[src/rtl/lsu_pipelined_if.sv]
// Issue, completion and memory buses of the load/store unit.
// slave = unit side, master = reservation station / writeback / memory side.
interface lsu_pipelined_if #(
   parameter int RS_ID_WIDTH = 5
);
   logic                   input_valid;
   logic                   input_ready;
   logic [RS_ID_WIDTH-1:0] rs_id_in;
   logic [4:0]             result_reg_addr_in;
   logic [31:0]            op1;
   logic [31:0]            op2;
   logic [31:0]            source;
   logic                   store;
   logic [1:0]             size;
   logic                   sign_ext;
   logic                   byte_rev;

   logic                   output_valid;
   logic                   output_ready;
   logic [RS_ID_WIDTH-1:0] rs_id_out;
   logic [4:0]             result_reg_addr_out;
   logic [31:0]            result;
   logic                   align_error;

   logic                   to_mem_valid;
   logic                   to_mem_ready;
   logic [31:0]            mem_address;
   logic [3:0]             mem_write_en;
   logic [3:0]             mem_read_en;
   logic [31:0]            mem_write_data;
   logic                   from_mem_valid;
   logic                   from_mem_ready;
   logic [31:0]            mem_read_data;

   modport slave (
      input  input_valid, rs_id_in, result_reg_addr_in, op1, op2, source,
             store, size, sign_ext, byte_rev,
      output input_ready,
      output output_valid, rs_id_out, result_reg_addr_out, result, align_error,
      input  output_ready,
      output to_mem_valid, mem_address, mem_write_en, mem_read_en, mem_write_data,
      input  to_mem_ready,
      input  from_mem_valid, mem_read_data,
      output from_mem_ready
   );

   modport master (
      output input_valid, rs_id_in, result_reg_addr_in, op1, op2, source,
             store, size, sign_ext, byte_rev,
      input  input_ready,
      input  output_valid, rs_id_out, result_reg_addr_out, result, align_error,
      output output_ready,
      input  to_mem_valid, mem_address, mem_write_en, mem_read_en, mem_write_data,
      output to_mem_ready,
      output from_mem_valid, mem_read_data,
      input  from_mem_ready
   );
endinterface

[src/rtl/lsu_pipelined.sv]
// Pipelined load/store unit: EA add, big-endian lane steering, in-order in-flight FIFO, load align/extend.
// Latency: issue -> request 1 cycle after capture; response -> completion next cycle. Optional LSU_BYTE_REVERSE_EN.
// Backpressure: input_ready drops when S0/S1 are full; requests capped at MAX_OUTSTANDING; output stall holds responses.
module lsu_pipelined #(
   parameter int RS_ID_WIDTH     = 5,
   parameter int MAX_OUTSTANDING = 4
) (
   input logic             clk,
   input logic             rst,
   lsu_pipelined_if.slave  bus
);
   // Spec bit 0 (MSB) is bit 31 here; byte lane i sits at enable bit 3-i.
`ifdef LSU_BYTE_REVERSE_EN
   localparam bit REV_EN = 1'b1;
`else
   localparam bit REV_EN = 1'b0;
`endif

   localparam int PTR_W = (MAX_OUTSTANDING > 1) ? $clog2(MAX_OUTSTANDING) : 1;
   localparam int CNT_W = $clog2(MAX_OUTSTANDING + 1);
   localparam logic [CNT_W-1:0] MAX_CNT  = CNT_W'(MAX_OUTSTANDING);
   localparam logic [PTR_W-1:0] LAST_PTR = PTR_W'(MAX_OUTSTANDING - 1);

   typedef struct packed {
      logic [RS_ID_WIDTH-1:0] rs_id;
      logic [4:0]             rd;
      logic [31:0]            op1;
      logic [31:0]            op2;
      logic [31:0]            src;
      logic                   store;
      logic [1:0]             size;
      logic                   sext;
      logic                   brev;
   } s0_t;

   typedef struct packed {
      logic [RS_ID_WIDTH-1:0] rs_id;
      logic [4:0]             rd;
      logic [31:0]            addr;
      logic [3:0]             lanes;
      logic [31:0]            wdata;
      logic                   store;
      logic [1:0]             size;
      logic [1:0]             off;
      logic                   sext;
      logic                   brev;
      logic                   err;
   } req_t;

   typedef struct packed {
      logic [RS_ID_WIDTH-1:0] rs_id;
      logic [4:0]             rd;
      logic                   store;
      logic [1:0]             size;
      logic [1:0]             off;
      logic                   sext;
      logic                   brev;
      logic                   err;
   } ent_t;

   typedef struct packed {
      logic [RS_ID_WIDTH-1:0] rs_id;
      logic [4:0]             rd;
      logic [31:0]            result;
      logic                   err;
   } out_t;

   function automatic logic [31:0] swap_bytes(input logic [31:0] d, input logic [1:0] sz);
      logic [31:0] r;
      r = d;
      if (sz == 2'd1)
         r = {16'h0, d[7:0], d[15:8]};
      else if (sz == 2'd3)
         r = {d[7:0], d[15:8], d[23:16], d[31:24]};
      return r;
   endfunction

   function automatic logic [PTR_W-1:0] ptr_inc(input logic [PTR_W-1:0] p);
      return (p == LAST_PTR) ? '0 : p + PTR_W'(1);
   endfunction

   logic             s0_vld_q, s0_vld_d;
   s0_t              s0_q, s0_d;
   logic             s1_vld_q, s1_vld_d;
   req_t             s1_q, s1_d;
   ent_t             fifo_q [MAX_OUTSTANDING];
   ent_t             fifo_d [MAX_OUTSTANDING];
   logic [PTR_W-1:0] wr_ptr_q, wr_ptr_d, rd_ptr_q, rd_ptr_d;
   logic [CNT_W-1:0] cnt_q, cnt_d;
   logic             out_vld_q, out_vld_d;
   out_t             out_q, out_d;

   req_t             req_new;
   logic [31:0]      ea;
   logic [31:0]      sdat;
   ent_t             head;
   logic [31:0]      raw;
   logic [31:0]      ld_val;
   logic             head_vld, out_free, slot_free;
   logic             pop_norm, pop_err, pop, push;
   logic             req_vld, s1_fire, s1_load, s0_adv, in_rdy;

   // Effective address and lane steering for the op sitting in S0.
   always_comb begin
      ea              = s0_q.op1 + s0_q.op2;
      req_new         = '0;
      req_new.rs_id   = s0_q.rs_id;
      req_new.rd      = s0_q.rd;
      req_new.addr    = {ea[31:2], 2'b00};
      req_new.store   = s0_q.store;
      req_new.size    = s0_q.size;
      req_new.off     = ea[1:0];
      req_new.sext    = s0_q.sext;
      req_new.brev    = s0_q.brev;
      sdat            = (REV_EN && s0_q.brev) ? swap_bytes(s0_q.src, s0_q.size) : s0_q.src;
      case (s0_q.size)
         2'd0: begin
            req_new.lanes = 4'b1000 >> ea[1:0];
            req_new.wdata = {sdat[7:0], 24'h0} >> {ea[1:0], 3'b000};
         end
         2'd1: begin
            req_new.err   = (ea[1:0] == 2'd3);
            req_new.lanes = 4'b1100 >> ea[1:0];
            req_new.wdata = {sdat[15:0], 16'h0} >> {ea[1:0], 3'b000};
         end
         2'd3: begin
            req_new.err   = (ea[1:0] != 2'd0);
            req_new.lanes = 4'b1111;
            req_new.wdata = sdat;
         end
         default: req_new.err = 1'b1;
      endcase
      if (req_new.err) begin
         req_new.lanes = '0;
         req_new.wdata = '0;
      end
   end

   // Load data: pick the enabled lanes, right-justify, optionally reverse, then extend.
   always_comb begin
      head = fifo_q[rd_ptr_q];
      case (head.size)
         2'd0:    raw = (bus.mem_read_data >> {~head.off, 3'b000}) & 32'h0000_00FF;
         2'd1:    raw = (bus.mem_read_data >> {2'd2 - head.off, 3'b000}) & 32'h0000_FFFF;
         default: raw = bus.mem_read_data;
      endcase
      if (REV_EN && head.brev)
         raw = swap_bytes(raw, head.size);
      ld_val = raw;
      if (head.sext && head.size == 2'd0)
         ld_val = {{24{raw[7]}}, raw[7:0]};
      else if (head.sext && head.size == 2'd1)
         ld_val = {{16{raw[15]}}, raw[15:0]};
   end

   always_comb begin
      head_vld  = (cnt_q != '0);
      out_free  = !out_vld_q || bus.output_ready;
      pop_norm  = head_vld && !head.err && bus.from_mem_valid && out_free;
      pop_err   = head_vld && head.err && out_free;
      pop       = pop_norm || pop_err;
      // Error ops never hit memory, so a slot freed this cycle is usable at once.
      slot_free = (cnt_q < MAX_CNT) || pop;
      req_vld   = s1_vld_q && !s1_q.err && (cnt_q < MAX_CNT);
      s1_fire   = s1_vld_q && (s1_q.err ? slot_free : (req_vld && bus.to_mem_ready));
      push      = s1_fire;
      s1_load   = !s1_vld_q || s1_fire;
      s0_adv    = s0_vld_q && s1_load;
      in_rdy    = !s0_vld_q || s1_load;
   end

   always_comb begin
      s0_vld_d = s0_vld_q;
      s0_d     = s0_q;
      if (s0_adv)
         s0_vld_d = 1'b0;
      if (bus.input_valid && in_rdy) begin
         s0_vld_d   = 1'b1;
         s0_d.rs_id = bus.rs_id_in;
         s0_d.rd    = bus.result_reg_addr_in;
         s0_d.op1   = bus.op1;
         s0_d.op2   = bus.op2;
         s0_d.src   = bus.source;
         s0_d.store = bus.store;
         s0_d.size  = bus.size;
         s0_d.sext  = bus.sign_ext;
         s0_d.brev  = bus.byte_rev;
      end

      s1_vld_d = s1_vld_q;
      s1_d     = s1_q;
      if (s1_fire)
         s1_vld_d = 1'b0;
      if (s0_adv) begin
         s1_vld_d = 1'b1;
         s1_d     = req_new;
      end
   end

   always_comb begin
      fifo_d   = fifo_q;
      wr_ptr_d = wr_ptr_q;
      rd_ptr_d = rd_ptr_q;
      cnt_d    = cnt_q;
      if (push) begin
         fifo_d[wr_ptr_q] = '{rs_id: s1_q.rs_id, rd: s1_q.rd, store: s1_q.store,
                              size: s1_q.size, off: s1_q.off, sext: s1_q.sext,
                              brev: s1_q.brev, err: s1_q.err};
         wr_ptr_d = ptr_inc(wr_ptr_q);
      end
      if (pop)
         rd_ptr_d = ptr_inc(rd_ptr_q);
      case ({push, pop})
         2'b10:   cnt_d = cnt_q + CNT_W'(1);
         2'b01:   cnt_d = cnt_q - CNT_W'(1);
         default: cnt_d = cnt_q;
      endcase
   end

   always_comb begin
      out_vld_d = out_vld_q && !bus.output_ready;
      out_d     = out_q;
      if (pop) begin
         out_vld_d    = 1'b1;
         out_d.rs_id  = head.rs_id;
         out_d.rd     = head.rd;
         out_d.err    = head.err;
         out_d.result = (head.err || head.store) ? 32'h0 : ld_val;
      end
   end

   always_ff @(posedge clk or posedge rst) begin
      if (rst) begin
         s0_vld_q  <= 1'b0;
         s0_q      <= '0;
         s1_vld_q  <= 1'b0;
         s1_q      <= '0;
         fifo_q    <= '{default: '0};
         wr_ptr_q  <= '0;
         rd_ptr_q  <= '0;
         cnt_q     <= '0;
         out_vld_q <= 1'b0;
         out_q     <= '0;
      end else begin
         s0_vld_q  <= s0_vld_d;
         s0_q      <= s0_d;
         s1_vld_q  <= s1_vld_d;
         s1_q      <= s1_d;
         fifo_q    <= fifo_d;
         wr_ptr_q  <= wr_ptr_d;
         rd_ptr_q  <= rd_ptr_d;
         cnt_q     <= cnt_d;
         out_vld_q <= out_vld_d;
         out_q     <= out_d;
      end
   end

   assign bus.input_ready         = in_rdy;
   assign bus.to_mem_valid        = req_vld;
   assign bus.mem_address         = s1_q.addr;
   assign bus.mem_write_en        = s1_q.store ? s1_q.lanes : 4'b0000;
   assign bus.mem_read_en         = s1_q.store ? 4'b0000 : s1_q.lanes;
   assign bus.mem_write_data      = s1_q.wdata;
   assign bus.from_mem_ready      = head_vld && !head.err && out_free;
   assign bus.output_valid        = out_vld_q;
   assign bus.rs_id_out           = out_q.rs_id;
   assign bus.result_reg_addr_out = out_q.rd;
   assign bus.result              = out_q.result;
   assign bus.align_error         = out_q.err;
endmodule

[src/flat_wrapper.sv]
// flat-port wrapper written by rule: the top's interface ports become plain ports
module lsu_pipelined_flat 
#(
   parameter int RS_ID_WIDTH     = 5,
   parameter int MAX_OUTSTANDING = 4
)
  (clk, rst, bus_input_valid, bus_rs_id_in, bus_result_reg_addr_in, bus_op1, bus_op2, bus_source, bus_store, bus_size, bus_sign_ext, bus_byte_rev, bus_input_ready, bus_output_valid, bus_rs_id_out, bus_result_reg_addr_out, bus_result, bus_align_error, bus_output_ready, bus_to_mem_valid, bus_mem_address, bus_mem_write_en, bus_mem_read_en, bus_mem_write_data, bus_to_mem_ready, bus_from_mem_valid, bus_mem_read_data, bus_from_mem_ready);
  lsu_pipelined_if #(.RS_ID_WIDTH(RS_ID_WIDTH)) bus_i ();
  input logic clk;
  input logic rst;
  input wire logic [$bits(bus_i.input_valid)-1:0] bus_input_valid;
  input wire logic [$bits(bus_i.rs_id_in)-1:0] bus_rs_id_in;
  input wire logic [$bits(bus_i.result_reg_addr_in)-1:0] bus_result_reg_addr_in;
  input wire logic [$bits(bus_i.op1)-1:0] bus_op1;
  input wire logic [$bits(bus_i.op2)-1:0] bus_op2;
  input wire logic [$bits(bus_i.source)-1:0] bus_source;
  input wire logic [$bits(bus_i.store)-1:0] bus_store;
  input wire logic [$bits(bus_i.size)-1:0] bus_size;
  input wire logic [$bits(bus_i.sign_ext)-1:0] bus_sign_ext;
  input wire logic [$bits(bus_i.byte_rev)-1:0] bus_byte_rev;
  output wire logic [$bits(bus_i.input_ready)-1:0] bus_input_ready;
  output wire logic [$bits(bus_i.output_valid)-1:0] bus_output_valid;
  output wire logic [$bits(bus_i.rs_id_out)-1:0] bus_rs_id_out;
  output wire logic [$bits(bus_i.result_reg_addr_out)-1:0] bus_result_reg_addr_out;
  output wire logic [$bits(bus_i.result)-1:0] bus_result;
  output wire logic [$bits(bus_i.align_error)-1:0] bus_align_error;
  input wire logic [$bits(bus_i.output_ready)-1:0] bus_output_ready;
  output wire logic [$bits(bus_i.to_mem_valid)-1:0] bus_to_mem_valid;
  output wire logic [$bits(bus_i.mem_address)-1:0] bus_mem_address;
  output wire logic [$bits(bus_i.mem_write_en)-1:0] bus_mem_write_en;
  output wire logic [$bits(bus_i.mem_read_en)-1:0] bus_mem_read_en;
  output wire logic [$bits(bus_i.mem_write_data)-1:0] bus_mem_write_data;
  input wire logic [$bits(bus_i.to_mem_ready)-1:0] bus_to_mem_ready;
  input wire logic [$bits(bus_i.from_mem_valid)-1:0] bus_from_mem_valid;
  input wire logic [$bits(bus_i.mem_read_data)-1:0] bus_mem_read_data;
  output wire logic [$bits(bus_i.from_mem_ready)-1:0] bus_from_mem_ready;
  assign bus_i.input_valid = bus_input_valid;
  assign bus_i.rs_id_in = bus_rs_id_in;
  assign bus_i.result_reg_addr_in = bus_result_reg_addr_in;
  assign bus_i.op1 = bus_op1;
  assign bus_i.op2 = bus_op2;
  assign bus_i.source = bus_source;
  assign bus_i.store = bus_store;
  assign bus_i.size = bus_size;
  assign bus_i.sign_ext = bus_sign_ext;
  assign bus_i.byte_rev = bus_byte_rev;
  assign bus_input_ready = bus_i.input_ready;
  assign bus_output_valid = bus_i.output_valid;
  assign bus_rs_id_out = bus_i.rs_id_out;
  assign bus_result_reg_addr_out = bus_i.result_reg_addr_out;
  assign bus_result = bus_i.result;
  assign bus_align_error = bus_i.align_error;
  assign bus_i.output_ready = bus_output_ready;
  assign bus_to_mem_valid = bus_i.to_mem_valid;
  assign bus_mem_address = bus_i.mem_address;
  assign bus_mem_write_en = bus_i.mem_write_en;
  assign bus_mem_read_en = bus_i.mem_read_en;
  assign bus_mem_write_data = bus_i.mem_write_data;
  assign bus_i.to_mem_ready = bus_to_mem_ready;
  assign bus_i.from_mem_valid = bus_from_mem_valid;
  assign bus_i.mem_read_data = bus_mem_read_data;
  assign bus_from_mem_ready = bus_i.from_mem_ready;
  lsu_pipelined #(.RS_ID_WIDTH(RS_ID_WIDTH), .MAX_OUTSTANDING(MAX_OUTSTANDING)) u_core (.clk(clk), .rst(rst), .bus(bus_i));
endmodule
[config.mk]
export PLATFORM = ihp-sg13g2
export DESIGN_NAME = lsu_pipelined_flat
export DESIGN_NICKNAME = d
export VERILOG_FILES = /design/src/rtl/lsu_pipelined_if.sv /design/src/rtl/lsu_pipelined.sv /design/src/flat_wrapper.sv
export SDC_FILE = /design/constraint.sdc
export NUM_CORES = 1
export LEC_CHECK = 0
export ABC_AREA = 0
export ABC_CLOCK_PERIOD_IN_PS = 7600
export BUFFER_PORTS_ARGS = -buffer_cell sg13g2_buf_2
export CAP_MARGIN = 30
export CORE_MARGIN = 25
export CORE_UTILIZATION = 50
export DETAILED_ROUTE_END_ITERATION = 10
export PLACE_DENSITY = 0.77
export SLEW_MARGIN = 20
export SYNTH_ARGS = -nofsm -noshare
export SYNTH_HDL_FRONTEND = slang
export SYNTH_SLANG_ARGS = --single-unit
[constraint.sdc]
create_clock -name clk -period 7.6 [get_ports clk]
set_clock_uncertainty 0.2 [all_clocks]
set_input_delay 1.52 -clock clk [delete_from_list [all_inputs] [get_ports clk]]
set_output_delay 1.52 -clock clk [all_outputs]
set_load 0.005 [all_outputs]
== Word-level counts from Yosys, hierarchy flattened ==
Cells that the tools add are included.
Storage, ports and cells
  flip-flop bits (word level): 320
  input port bits: 149
Cells by class
  shift operators: 6
  muxes and demuxes: 24
  equality and inequality tests: 8
  $add $sub $neg: 6
  $lt $le $gt $ge: 4
  bitwise operators: 3
  reductions and logical operators: 35
Operator list (count)
  36-bit one-hot mux with 3 select lines: 1
  32-bit 2-to-1 mux: 3
  72-bit bitwise mux: 1
  32-bit one-hot mux with 2 select lines: 1
  32-bit by 5-bit >> shifter with 32-bit output: 2
  18-bit 2-to-1 mux: 3
  18-bit binary-select mux with 2-bit select: 1
  18-bit demux with 2-bit select: 1
  36-bit 2-to-1 mux: 1
  32-bit adder: 1
  32-bit by 5-bit >> shifter with 16-bit output: 1
  32-bit by 5-bit >> shifter with 8-bit output: 1
  1-bit logical AND: 16
  2-bit equality test, second input constant: 5
  4-bit 2-to-1 mux: 2
  2-bit nonzero test: 4
  4-bit by 2-bit >> shifter with 4-bit output, first input constant: 2
  2-bit by 1-bit equality test with 1-bit output, second input constant: 3
  3-bit greater-or-equal comparator, second input constant: 2
  1-bit logical NOT: 6
  1-bit logical OR: 6
  1-bit 2-to-1 mux: 6
  2-bit inverter with 3-bit output: 2
  3-bit one-hot mux with 2 select lines: 1
  11 further kinds: 14

== Logic depth before layout (Yosys ltp) ==
Gate-level depths: netlist (run 1).
  word-level depth: 16
  depth in mapped cells: 14
  gate-level depth less buffers: 10

== Worst setup path after synthesis (run 1) ==
OpenSTA, ideal clock, no wires.
  path type: input to output
  start: in bus_output_ready
  end: out bus_input_ready
  arrival time: 2.109 ns
  path slack: 3.771 ns
  stages on the path: 7
  path through: nor2b_1 > nor2_1 > o21ai_1 > buf_1 > o21ai_1 > o21ai_1 > nand3_1
Between the ends
  longest elaborated chain between the ends: 8
  elaborated cells between the ends (all ways): 9
  those cells by class: 1 x mux; 8 x reduce/logical
RTL lines
  start: declaration: RTL line flat_wrapper.sv:27  | input wire logic [$bits(bus_i.output_ready)-1:0] bus_output_ready;
  1-bit logical OR (*): RTL line lsu_pipelined.sv:158  | out_free = !out_vld_q || bus.output_ready;
  1-bit logical AND, on equally long branches: RTL line lsu_pipelined.sv:159, lsu_pipelined.sv:160
  1-bit logical OR (*): RTL line lsu_pipelined.sv:161  | pop = pop_norm || pop_err;
  1-bit logical OR (*): RTL line lsu_pipelined.sv:163  | slot_free = (cnt_q < MAX_CNT) || pop;
  1-bit 2-to-1 mux (*): RTL line lsu_pipelined.sv:165  | s1_fire = s1_vld_q && (s1_q.err ? slot_free : (req_vld && bus.to_mem_ready));
  1-bit logical AND (*): RTL line lsu_pipelined.sv:165
  1-bit logical OR (*): RTL line lsu_pipelined.sv:167  | s1_load = !s1_vld_q || s1_fire;
  1-bit logical OR (*): RTL line lsu_pipelined.sv:169  | in_rdy = !s0_vld_q || s1_load;
  end: declaration: RTL line flat_wrapper.sv:21  | output wire logic [$bits(bus_i.input_ready)-1:0] bus_input_ready;
Mark *: on every way between the ends. The rest lies on a longest branch, timed or not.

== Final worst setup path (run 1) ==
Same ends and word-level chain as after synthesis.

==> run summary, run 1 <==
status - complete, but fails checks
violated checks - fanout limit
Max Clk Rate - 0.239 GHz
FF/Latch Area - 15400 um^2
area of the multi-input gates - 11800 um^2
switching fraction of total power - 29.0%
via count of the first global-routing pass - 11800
# resized after CTS - 0
Reg power frac - 46.5%
Critical Setup Path Class - input pin to primary output
Slowest-stage cell, CP - nand3_1
fin util - 57.8%
min-delay src - u_core.bus.mem_address[3]$_DFFE_PP0P_
GRT Util Overall - 8.58%
RSZ-0062 raised after global routing - false
critical path startpoint category - input pin
Final WS setup - 3410 ps
slowest stage delay, CP - 220 ps
max-cap check violation count - 0
hold path depth - 2
Final GP Congestion - 0.545
detailed-route vias per instance - 6.51
Tightest Hold Check Type - register to register
cts hold-fix bufs - 0
CTS Buf Count - 49
post-route clock period utilization - 55.2%
clk sinks - 314
Mapped Cells - 1469
sw power - 0.00231 W
die area - 84200 um^2
Synth area leader - dfrbpq_1
drt drc - 0
Clock Pin Slew Worst Setup and Hold Paths - 20 ps
Initial Util - 50.6%
Synth Area per Inst - 19.6 um^2
Final setup viols - 0
#FFs+latches synth - 314
initial DRC count - 622
warnings from Yosys - 1
share of Yosys cell area claimed by the top area cell type - 53.3%
Tapcells - 0
Pleak - 1740 nW
IO buf count - 264
H-tree levels - 3
Routed Antenna Nets - 0
Worst-Skew Late Latency - 310 ps
most frequent cells in the layout - 314 x dfrbpq_1, 264 x buf_2, 225 x mux2_1
clock network fraction of total power - 16.8%
largest net degree at the start of global routing - 9
Hold Path End - u_core.bus.mem_address[3]$_DFFE_PP0P_
Clock Tree Root - buf_8
CP Capture Type - primary output
Worst path top cell family by delay - simple AND/OR/NAND/NOR gates
setup_tns - 0 ps
Slew @ Worst Pin - 637 ps
Comb pwr share - 36.7%
grt ovf - 0
final hold vios - 0
worst reg2reg setup slack - 4740 ps
area of the mapped netlist - 28800 um^2
dpl ws - 3390 ps
WP data required - 5880 ps
Unique masters post-synth - 33
VDD IR max - 0.00394 V
Period minus WS final - 4190 ps
Rows - 63
most frequent CP cell - o21ai_1
share of layout cells above drive strength 1 - 17.9%
die span in y - 290 um
Placeable Area - 57000 um^2
global-route wire length before repair - 85400 um
DPL Wire Length - 46100 um
Layout area overhead - 14.4%
vias - 11500
relative slew slack - 74.6%
Pint - 0.00564 W
clk buf depth - 3
cell total after placement - 1709
Pins Over Slew Limit - 0
reg-to-reg critical path endpoint - u_core.sdat[3]$_DFFE_PP0P_
TritonCTS clock tree - done
Setup Buffers After CTS - 0
initial antenna violation count - 0
post-route insts no fill - 1760
max-fanout violation count - 1
commonest non-fill, non-tap cell in the layout - dfrbpq_1
Die Width - 290 um
top cells by area, synth - dfrbpq_1 53%, mux2_1 14%, buf_1 3.6%
worst-path cell chain - buf_2 > nor2b_1 > nor2_1 > o21ai_1 > o21ai_1 > o21ai_1 > nand3_1 > buf_2
Fillers - 2864
routed len/inst - 32.4 um
Pwr Density - 241 nW/um^2
final WL - 57000 um
router iterations before antenna repair - 5
Final Cell Area - 33000 um^2
Worst EP arrival - 2470 ps
I/O pin count - 268
Post-DP Area - 30900 um^2
reg-to-reg startpoint - u_core.rd_ptr_q[1]$_DFFE_PP0P_
crit path max fanout - 4
CP Buf/Inv Count - 2
reg2reg path depth - 11
Layout Nets - 1909
Seq/Total Area, Yosys - 53.3%
-- synth_stat cells --
master / count
dfrbpq_1: 314
mux2_1: 225
buf_1: 145
nand2_1: 110
o21ai_1: 95
a21o_1: 62
a22oi_1: 62
a21oi_1: 61
nor2_1: 53
nor3_1: 51
xnor2_1: 50
inv_1: 39
buf_2: 30
and2_1: 24
mux4_1: 23
nor2b_1: 21
a221oi_1: 20
xor2_1: 20
or2_1: 16
nand3_1: 14
nand2b_1: 7
or3_1: 6
nor4_1: 4
buf_4: 3
nand4_1: 3
and3_1: 2
buf_8: 2
nand3b_1: 2
and4_1: 1
buf_16: 1
nor3_2: 1
or4_1: 1
tielo: 1
-- worst max-delay path by stage --
stage,cells past startpoint,endpoint,from
6_report,8,bus_input_ready,bus_output_ready
5_1_grt,8,bus_input_ready,bus_output_ready
4_1_cts,8,bus_input_ready,bus_output_ready
3_5_place_dp,8,bus_input_ready,bus_output_ready
3_3_place_gp,8,bus_input_ready,bus_output_ready
2_1_floorplan,1,u_core.bus.align_error$_DFFE_PP0P_,rst
-- power by group through the flow --
stage | clock [W] | combinational [W] | sequential [W]
2_1_floorplan | 0 | 0.00240 | 0.00357
3_3_place_gp | 0 | 0.00283 | 0.00369
3_5_place_dp | 0 | 0.00291 | 0.00372
4_1_cts | 0.00134 | 0.00292 | 0.00371
5_1_grt | 0.00140 | 0.00320 | 0.00378
6_report | 0.00133 | 0.00291 | 0.00370
-- area by class of cell --
class,instances,share of cell area [%]
Sequential cell,314,46.6
Tie cell,2,0.0440
Timing Repair Buffer,420,10.7
Antenna cell,1,0.0165
Clock buffer,50,6.28
Inverter,39,0.643
Multi-Input combinational cell,934,35.7
-- worst register-to-register path: cells and delay by family, from the launching register on --
kind | cells | stage delay (ps)
buf+inv | 4 | 970
compound gates | 3 | 440
flops | 1 | 260
mux | 2 | 430
simple gates | 2 | 430
-- sequential cells by signal, summed over array words and instances, names as in the netlist, 14 cells and up --
signal / count
u_core.req_new: 14
u_core.s0_q: 64
u_core.fifo_q: 68
u_core.bus.mem_write_data: 32
u_core.s1_q: 21
u_core.bus.result: 32
u_core.sdat: 32
u_core.bus.mem_address: 30
-- per-layer routing --
| layer | part of all wire (%) | track usage [%] | up-vias | wire (um) |
|---|---|---|---|---|
| Metal1 | - | - | 5961 | - |
| Metal2 | 54 | 21.9 | 5237 | 31000 |
| Metal3 | 43 | 13.3 | 251 | 24500 |
| Metal4 | 2.7 | 0.0655 | 2 | 1520 |
| Metal5 | 0 | 0 | - | 0 |
-- cells by family after synthesis --
family	synth area share, %
AND/OR/NAND/NOR	9.15
other	0.0252
buffers and inverters	5.80
flip-flops	53.3
AO/OA/AOI/OAI	11.0
multiplexers	17.2
XOR/XNOR	3.52
-- metrics by stage --
step | hold slack [ps] | power [W]
3_5_place_dp | 77.5 | 0.00663
3_3_place_gp | 71.3 | 0.00652
2_1_floorplan | 60.3 | 0.00597
5_1_grt | 91.9 | 0.00839
6_report | 79.8 | 0.00795
4_1_cts | 84.4 | 0.00797
Note: power is estimated with default switching activity, not from simulation.
==> inputs of run 2 (changes only) <==
--- a/config.mk
+++ b/config.mk
@@ -5,14 +5,14 @@
 export SDC_FILE = /design/constraint.sdc
 export NUM_CORES = 1
 export LEC_CHECK = 0
-export ABC_AREA = 0
-export ABC_CLOCK_PERIOD_IN_PS = 7600
+export ABC_AREA = 1
+export ABC_CLOCK_PERIOD_IN_PS = 4200
 export BUFFER_PORTS_ARGS = -buffer_cell sg13g2_buf_2
 export CAP_MARGIN = 30
 export CORE_MARGIN = 25
 export CORE_UTILIZATION = 50
 export DETAILED_ROUTE_END_ITERATION = 10
-export PLACE_DENSITY = 0.77
+export PLACE_DENSITY = 0.74
 export SLEW_MARGIN = 20
 export SYNTH_ARGS = -nofsm -noshare
 export SYNTH_HDL_FRONTEND = slang
==> constraint.sdc (replaced) <==
create_clock -name clk -period 4.2 [get_ports clk]
set_clock_uncertainty 0.2 [all_clocks]
set_input_delay 0.84 -clock clk [delete_from_list [all_inputs] [get_ports clk]]
set_output_delay 0.84 -clock clk [all_outputs]
set_load 0.005 [all_outputs]
==> run 2 against run 1 <==
  * Synthesized cell count grew 22%
  * Total power grew 70%
  * The run now ends clean
  * Design area shrank 0.73%
  * Worst hold slack gained 6.5 ps
  * Critical path type is now register to primary output
  * Wire length grew 2.7%
  * Synthesized area shrank 2.2%
  * Sequential power grew 71%
==> run summary, run 2 <==
Tapcells - 0 (unchanged)
Seq/Total Area, Yosys - 54.6% (was 53.3%)
reg-to-reg critical path endpoint - u_core.s0_q[42]$_DFFE_PP0P_ (was u_core.sdat[3]$_DFFE_PP0P_)
Rows - 62 (was 63)
combinational family with the most area after synthesis - compound AO/OA/AOI/OAI gates (was multiplexers)
CTS Buf Count - 49 (unchanged)
TritonCTS clock tree - done (unchanged)
hold path depth - 2 (unchanged)
Placeable Area - 55500 um^2 (was 57000 um^2)
Mapped Cells - 1786 (was 1469)
detailed-route vias per instance - 6.00 (was 6.51)
VDD IR max - 0.00895 V (was 0.00394 V)
top post-synthesis cells by count - 314 x dfrbpq_1, 305 x nand2_1, 282 x o21ai_1, 202 x inv_1, 134 x buf_1 (was 314 x dfrbpq_1, 225 x mux2_1, 145 x buf_1, 110 x nand2_1, 95 x o21ai_1)
most frequent cells in the layout - 314 x dfrbpq_1, 305 x nand2_1, 282 x o21ai_1 (was 314 x dfrbpq_1, 264 x buf_2, 225 x mux2_1)
Routed Antenna Nets - 0 (unchanged)
Pins Over Slew Limit - 0 (unchanged)
Setup Buffers After CTS - 0 (unchanged)
critical path startpoint category - register (was input pin)
CP Capture Type - primary output (unchanged)
final WL - 58500 um (was 57000 um)
Worst path top cell family by delay - buffers and inverters (was simple AND/OR/NAND/NOR gates)
post-synthesis simple-gate area fraction - 14.8% (was 9.15%)
via count of the first global-routing pass - 12800 (was 11800)
Max Clk Rate - 0.312 GHz
setup_tns - 0 ps (unchanged)
CP Buf/Inv Count - 5 (was 2)
WP data required - 3160 ps (was 5880 ps)
cell total after placement - 2070 (was 1709)
sw power - 0.00425 W (was 0.00231 W)
reg-to-reg startpoint - u_core.rd_ptr_q[1]$_DFFE_PP0P_ (unchanged)
H-tree levels - 3 (unchanged)
max reg flops - 68 (unchanged)
Pint - 0.00930 W (was 0.00564 W)
Reg power frac - 46.7% (was 46.5%)
post-route clock period utilization - 76.2%
Slowest-stage cell, CP - dfrbpq_1 (was nand3_1)
Comb pwr share - 35.4% (was 36.7%)
share of layout cells above drive strength 1 - 16.7% (was 17.9%)
Clock Pin Slew Worst Setup and Hold Paths - 30 ps (was 20 ps)
Synth area leader - dfrbpq_1 (unchanged)
IO buf count - 264 (unchanged)
# diodes - 0 (was 1)
status - completed (was complete, but fails checks)
Worst-Skew Late Latency - 310 ps (about the same)
max-cap check violation count - 0 (unchanged)
warnings from Yosys - 1 (unchanged)
final hold vios - 0 (unchanged)
min-delay src - u_core.fifo_q[35]$_DFFE_PP0P_ (was u_core.bus.mem_address[3]$_DFFE_PP0P_)
post-route insts no fill - 2120 (was 1760)
cts hold-fix bufs - 0 (unchanged)
crit path max fanout - 8 (was 4)
worst reg2reg setup slack - 1120 ps (was 4740 ps)
RSZ-0062 raised after global routing - false (unchanged)
Pleak - 1620 nW (was 1740 nW)
Slew @ Worst Pin - 476 ps (was 637 ps)
Die Width - 287 um (was 290 um)
area of the mapped netlist - 28200 um^2 (was 28800 um^2)
routed len/inst - 27.6 um (was 32.4 um)
initial antenna violation count - 0 (unchanged)
GRT Util Overall - 9.06% (was 8.58%)
biggest regs - u_core.fifo_q: 68 flops, u_core.s0_q: 64 flops (unchanged)
reg2reg path depth - 17 (was 11)
Final setup viols - 0 (unchanged)
Synth Area per Inst - 15.8 um^2 (was 19.6 um^2)
max-fanout violation count - 0 (was 1)
Initial Util - 50.8% (was 50.6%)
vias - 12700 (was 11500)
I/O pin count - 268 (unchanged)
Layout area overhead - 16.2% (was 14.4%)
Unique masters post-synth - 33 (unchanged)
drt drc - 0 (unchanged)
clock network fraction of total power - 17.9% (was 16.8%)
Pwr Density - 413 nW/um^2 (was 241 nW/um^2)
Layout Nets - 2270 (was 1909)
compound-gate portion of the synthesized area - 15.2% (was 11.0%)
global-route wire length before repair - 88400 um (was 85400 um)
DPL Wire Length - 47400 um (was 46100 um)
relative slew slack - 81.0% (was 74.6%)
commonest non-fill, non-tap cell in the layout - dfrbpq_1 (unchanged)
Synth Flop Type - dfrbpq_1 (unchanged)
Tightest Hold Check Type - register to register (unchanged)
Final GP Congestion - 0.546 (was 0.545)
xor/xnor cell area share of the yosys netlist - 1.65% (was 3.52%)
clk sinks - 314 (unchanged)
Min Hold Slack - 86.3 ps (was 79.8 ps)
Critical Setup Path Class - register to primary output (was input pin to primary output)
Largest Register - u_core.fifo_q (unchanged)
switching fraction of total power - 31.3% (was 29.0%)
most frequent CP cell - nand2_1 (was o21ai_1)
share of Yosys cell area claimed by the top area cell type - 54.6% (was 53.3%)
top cells by area, synth - dfrbpq_1 55%, o21ai_1 9.1%, nand2_1 7.9% (was dfrbpq_1 53%, mux2_1 14%, buf_1 3.6%)
Clock Tree Root - buf_8 (unchanged)
slowest stage delay, CP - 250 ps (was 220 ps)
grt ovf - 0 (unchanged)
worst-path cell chain - buf_1 > inv_2 > a21oi_1 > o21ai_1 > nand2_1 > inv_1 > nand2_1 > nand2_1 > inv_1 > a21oi_1 > a21o_1 > nand2_1 > nand3_1 > buf_2 (was buf_2 > nor2b_1 > nor2_1 > o21ai_1 > o21ai_1 > o21ai_1 > nand3_1 > buf_2)
initial DRC count - 600 (was 622)
Hold Path End - u_core.fifo_q[35]$_DFFE_PP0P_ (was u_core.bus.mem_address[3]$_DFFE_PP0P_)
multiplexer share of the synthesized area - 5.53% (was 17.2%)
Period minus WS final - 3200 ps
router iterations before antenna repair - 4 (was 5)
largest net degree at the start of global routing - 9 (unchanged)
die area - 82600 um^2 (was 84200 um^2)
#FFs+latches synth - 314 (unchanged)
clk buf depth - 3 (unchanged)
# resized after CTS - 0 (unchanged)
dominant cell by count in the synthesized netlist - dfrbpq_1 (unchanged)
die span in y - 287 um (was 290 um)
Worst EP arrival - 2160 ps (was 2470 ps)
## run 2: changes by cell type after synthesis, moves of 35 or more
cell,change
a21o_1,-54
a21oi_1,+35
inv_1,+163
mux2_1,-139
nand2_1,+195
nor2_1,+68
nor3_1,-49
o21ai_1,+187
## run 2: area by class of cell
type	instances	area, um^2
Fill cell	2961	22700
Sequential cell	314	15400
Multi-Input combinational cell	1108	10500
Timing Repair Buffer	440	3680
Clock buffer	50	2070
Inverter	206	1130
Tie cell	2	14.5
## run 2: stage by stage
step	instance area [um^2]	total power, W	util, %	worst slack, ps
2_1_floorplan	28200	0.00975	-	280
3_3_place_gp	30700	0.0110	55.3	933
3_5_place_dp	30700	0.0111	55.3	850
4_1_cts	32800	0.0136	59.1	957
5_1_grt	32800	0.0144	59.1	772
6_report	32800	0.0135	59.1	998
## run 2: worst max-delay path by stage
stage / start / to / slack, ps / cells past startpoint
CTS: u_core.rd_ptr_q[1]$_DFFE_PP0P_ / bus_input_ready / 960 / 14
global placement: bus_output_ready / u_core.s0_q[48]$_DFFE_PP0P_ / 930 / 14
global route: u_core.rd_ptr_q[1]$_DFFE_PP0P_ / bus_input_ready / 770 / 14
floorplan: rst / u_core.bus.align_error$_DFFE_PP0P_ / 280 / 1
detailed placement: bus_output_ready / u_core.s0_q[83]$_DFFE_PP0P_ / 850 / 15
finish: u_core.rd_ptr_q[1]$_DFFE_PP0P_ / bus_input_ready / 1000 / 14
## run 2: logic make-up (layout without fill, tap and decap cells)
kind of cell,count (synthesis),after routing
AND/OR/NAND/NOR,536,536
AO/OA/AOI/OAI,454,454
buffers and inverters,363,696
flip-flops,314,314
multiplexers,86,86
XOR/XNOR,32,32
other,1,2
## run 2: power groups by stage
stage / combinational (W) / clock, W / sequential (W)
after floorplan: 0.00351 / 0 / 0.00624
after global placement: 0.00462 / 0 / 0.00634
after detailed placement: 0.00476 / 0 / 0.00637
after CTS: 0.00480 / 0.00244 / 0.00634
after global routing: 0.00540 / 0.00255 / 0.00643
final: 0.00480 / 0.00242 / 0.00633
## run 2: worst reg2reg max path: cells and delay by family (launching register included)
family | cells | stage delay, ps
muxes | 1 | 210
AOI/OAI and AO/OA | 4 | 390
DFF | 1 | 250
buffers and inverters | 6 | 1080
and+or+nand+nor | 6 | 840
## run 2: metal layers
metal   part of all wire, %  vias up  routed length, um  track usage [%]
Metal5                    0        -                  0                0
Metal3                   43      269              25300             14.0
Metal2                   54     5741              31800             23.0
Metal4                  2.5        0               1450           0.0730
Metal1                    -     6705                  -                -
==> inputs of run 3 (changes only) <==
--- a/config.mk
+++ b/config.mk
@@ -6,7 +6,7 @@
 export NUM_CORES = 1
 export LEC_CHECK = 0
 export ABC_AREA = 1
-export ABC_CLOCK_PERIOD_IN_PS = 4200
+export ABC_CLOCK_PERIOD_IN_PS = 3000
 export BUFFER_PORTS_ARGS = -buffer_cell sg13g2_buf_2
 export CAP_MARGIN = 30
 export CORE_MARGIN = 25
==> constraint.sdc (replaced) <==
create_clock -name clk -period 3 [get_ports clk]
set_clock_uncertainty 0.2 [all_clocks]
set_input_delay 0.6 -clock clk [delete_from_list [all_inputs] [get_ports clk]]
set_output_delay 0.6 -clock clk [all_outputs]
set_load 0.005 [all_outputs]
==> run 3 against run 2 <==
  * Clock-buffer cell count unchanged
  * Sequential power grew 40%
  * Worst setup slack got worse by 600 ps
  * Critical path type unchanged
  * Critical endpoint unchanged
  * Highest routed layer is now Metal5
==> run summary, run 3 (same netlist as run 2, synthesis figures left out) <==
TritonCTS clock tree - done (unchanged)
commonest non-fill, non-tap cell in the layout - dfrbpq_1 (unchanged)
# diodes - 0 (unchanged)
Fillers - 2925 (was 2961)
Pleak - 1620 nW (about the same)
share of layout cells above drive strength 1 - 16.9% (was 16.7%)
post-route insts no fill - 2136 (was 2120)
initial antenna violation count - 0 (unchanged)
H-tree levels - 3 (unchanged)
Setup Buffers After CTS - 0 (unchanged)
Tapcells - 0 (unchanged)
detailed-route vias per instance - 5.97 (was 6.00)
Worst EP arrival - 1800 ps (was 2160 ps)
die span in y - 287 um (unchanged)
Min Hold Slack - 85.3 ps (was 86.3 ps)
clk sinks - 314 (unchanged)
status - completed (unchanged)
global-route wire length before repair - 88600 um (was 88400 um)
crit path max fanout - 6 (was 8)
Final setup viols - 0 (unchanged)
most frequent cells in the layout - 314 x dfrbpq_1, 305 x nand2_1, 282 x o21ai_1 (unchanged)
Pins Over Slew Limit - 0 (unchanged)
routed len/inst - 27.5 um (was 27.6 um)
vias - 12800 (was 12700)
Critical Setup Path Class - register to primary output (unchanged)
most frequent CP cell - nand2_1 (unchanged)
Layout Nets - 2286 (was 2270)
post-route clock period utilization - 86.7%
CP Capture Type - primary output (unchanged)
die area - 82600 um^2 (unchanged)
VDD IR max - 0.0137 V (was 0.00895 V)
slowest stage delay, CP - 230 ps (was 250 ps)
Initial Util - 50.8% (unchanged)
WP data required - 2200 ps (was 3160 ps)
setup_tns - 0 ps (unchanged)
Worst-Skew Late Latency - 310 ps (about the same)
Largest Register - u_core.fifo_q (unchanged)
hold path depth - 2 (unchanged)
Pwr Density - 578 nW/um^2 (was 413 nW/um^2)
Metal4 WL - 1900 um (was 1450 um)
CTS Buf Count - 49 (unchanged)
max-fanout violation count - 0 (unchanged)
Die Width - 287 um (unchanged)
Metal3 WL post-DR - 25300 um (about the same)
grt ovf - 0 (unchanged)
DPL Wire Length - 47800 um (was 47400 um)
RSZ-0062 raised after global routing - false (unchanged)
largest net degree at the start of global routing - 9 (unchanged)
Final GP Congestion - 0.551 (was 0.546)
biggest regs - u_core.fifo_q: 68 flops, u_core.s0_q: 64 flops (unchanged)
relative slew slack - 79.6% (was 81.0%)
max reg flops - 68 (unchanged)
# resized after CTS - 0 (unchanged)
cts hold-fix bufs - 0 (unchanged)
Slowest-stage cell, CP - dfrbpq_1 (unchanged)
IO buf count - 264 (unchanged)
Placeable Area - 55500 um^2 (unchanged)
Layout area overhead - 16.7% (was 16.2%)
final WL - 58700 um (was 58500 um)
cell total after placement - 2086 (was 2070)
Rows - 62 (unchanged)
Tightest Hold Check Type - register to register (unchanged)
Max Clk Rate - 0.385 GHz
I/O pin count - 268 (unchanged)
worst-path cell chain - inv_2 > buf_1 > a21oi_1 > o21ai_1 > nand2_1 > inv_1 > nand2_1 > nand2_1 > inv_1 > a21oi_1 > a21o_1 > nand2_1 > nand3_1 > buf_2 (was buf_1 > inv_2 > a21oi_1 > o21ai_1 > nand2_1 > inv_1 > nand2_1 > nand2_1 > inv_1 > a21oi_1 > a21o_1 > nand2_1 > nand3_1 > buf_2)
WL Metal2 - 31500 um (was 31800 um)
Clock Pin Slew Worst Setup and Hold Paths - 20 ps (was 30 ps)
final hold vios - 0 (unchanged)
power consumption - 0.0190 W (was 0.0135 W)
drt drc - 0 (unchanged)
critical path startpoint category - register (unchanged)
Routed Antenna Nets - 0 (unchanged)
GRT Util Overall - 9.07% (was 9.06%)
via count of the first global-routing pass - 13000 (was 12800)
initial DRC count - 696 (was 600)
reg2reg path depth - 30 (was 17)
router iterations before antenna repair - 4 (unchanged)
max-cap check violation count - 0 (unchanged)
Slew @ Worst Pin - 512 ps (was 476 ps)
Period minus WS final - 2600 ps
clk buf depth - 3 (unchanged)
Clock Tree Root - buf_8 (unchanged)
[run 3: final cells by class]
class / instances / area [um^2] / area share [%]
clock buffer: 50 / 2070 / 6.30
tie: 2 / 14.5 / 0.0441
inverter: 206 / 1140 / 3.46
timing repair buffer: 456 / 3830 / 11.6
sequential: 314 / 15400 / 46.7
multi-input combinational: 1108 / 10500 / 31.8
[run 3: final timing paths]
path	slack (ps)	from	end
max	400	u_core.rd_ptr_q[1]$_DFFE_PP0P_	bus_input_ready
min	90	u_core.s1_q[84]$_DFFE_PP0P_	u_core.s1_q[84]$_DFFE_PP0P_
max reg2reg	470	u_core.s0_q[37]$_DFFE_PP0P_	u_core.bus.mem_address[31]$_DFFE_PP0P_
min reg2reg	90	u_core.s1_q[84]$_DFFE_PP0P_	u_core.s1_q[84]$_DFFE_PP0P_
max in group asynchronous	1490	rst	u_core.fifo_q[36]$_DFFE_PP0P_
min in group asynchronous	460	rst	u_core.bus.mem_write_data[29]$_DFFE_PP0P_
[run 3: where the power goes]
part           total (W)  switching (W)  internal [W]
sequential       0.00887       0.000658       0.00821
clock            0.00337        0.00117       0.00220
combinational    0.00678        0.00413       0.00264
total             0.0190        0.00596        0.0130
[run 3: critical path, delay by kind of cell, from the launching register on]
family,cells,cell delay [ps]
buffers and inverters,5,510
and+or+nand+nor,5,380
AOI/OAI and AO/OA,4,350
DFF,1,230
[run 3: stage by stage]
stage / area (um^2) / setup WS (ps) / util, %
floorplan: 28200 / 625 / -
global placement: 30800 / 396 / 55.6
detailed placement: 30800 / 370 / 55.6
CTS: 32900 / 359 / 59.3
global route: 32900 / 171 / 59.3
finish: 32900 / 400 / 59.3
[run 3: metal layers]
layer	GRT usage, %	vias up	part of all wire (%)
Metal3	14.3	323	43
Metal1	-	6726	-
Metal2	22.6	5703	54
Metal5	0	-	0.022
Metal4	0.250	2	3.2
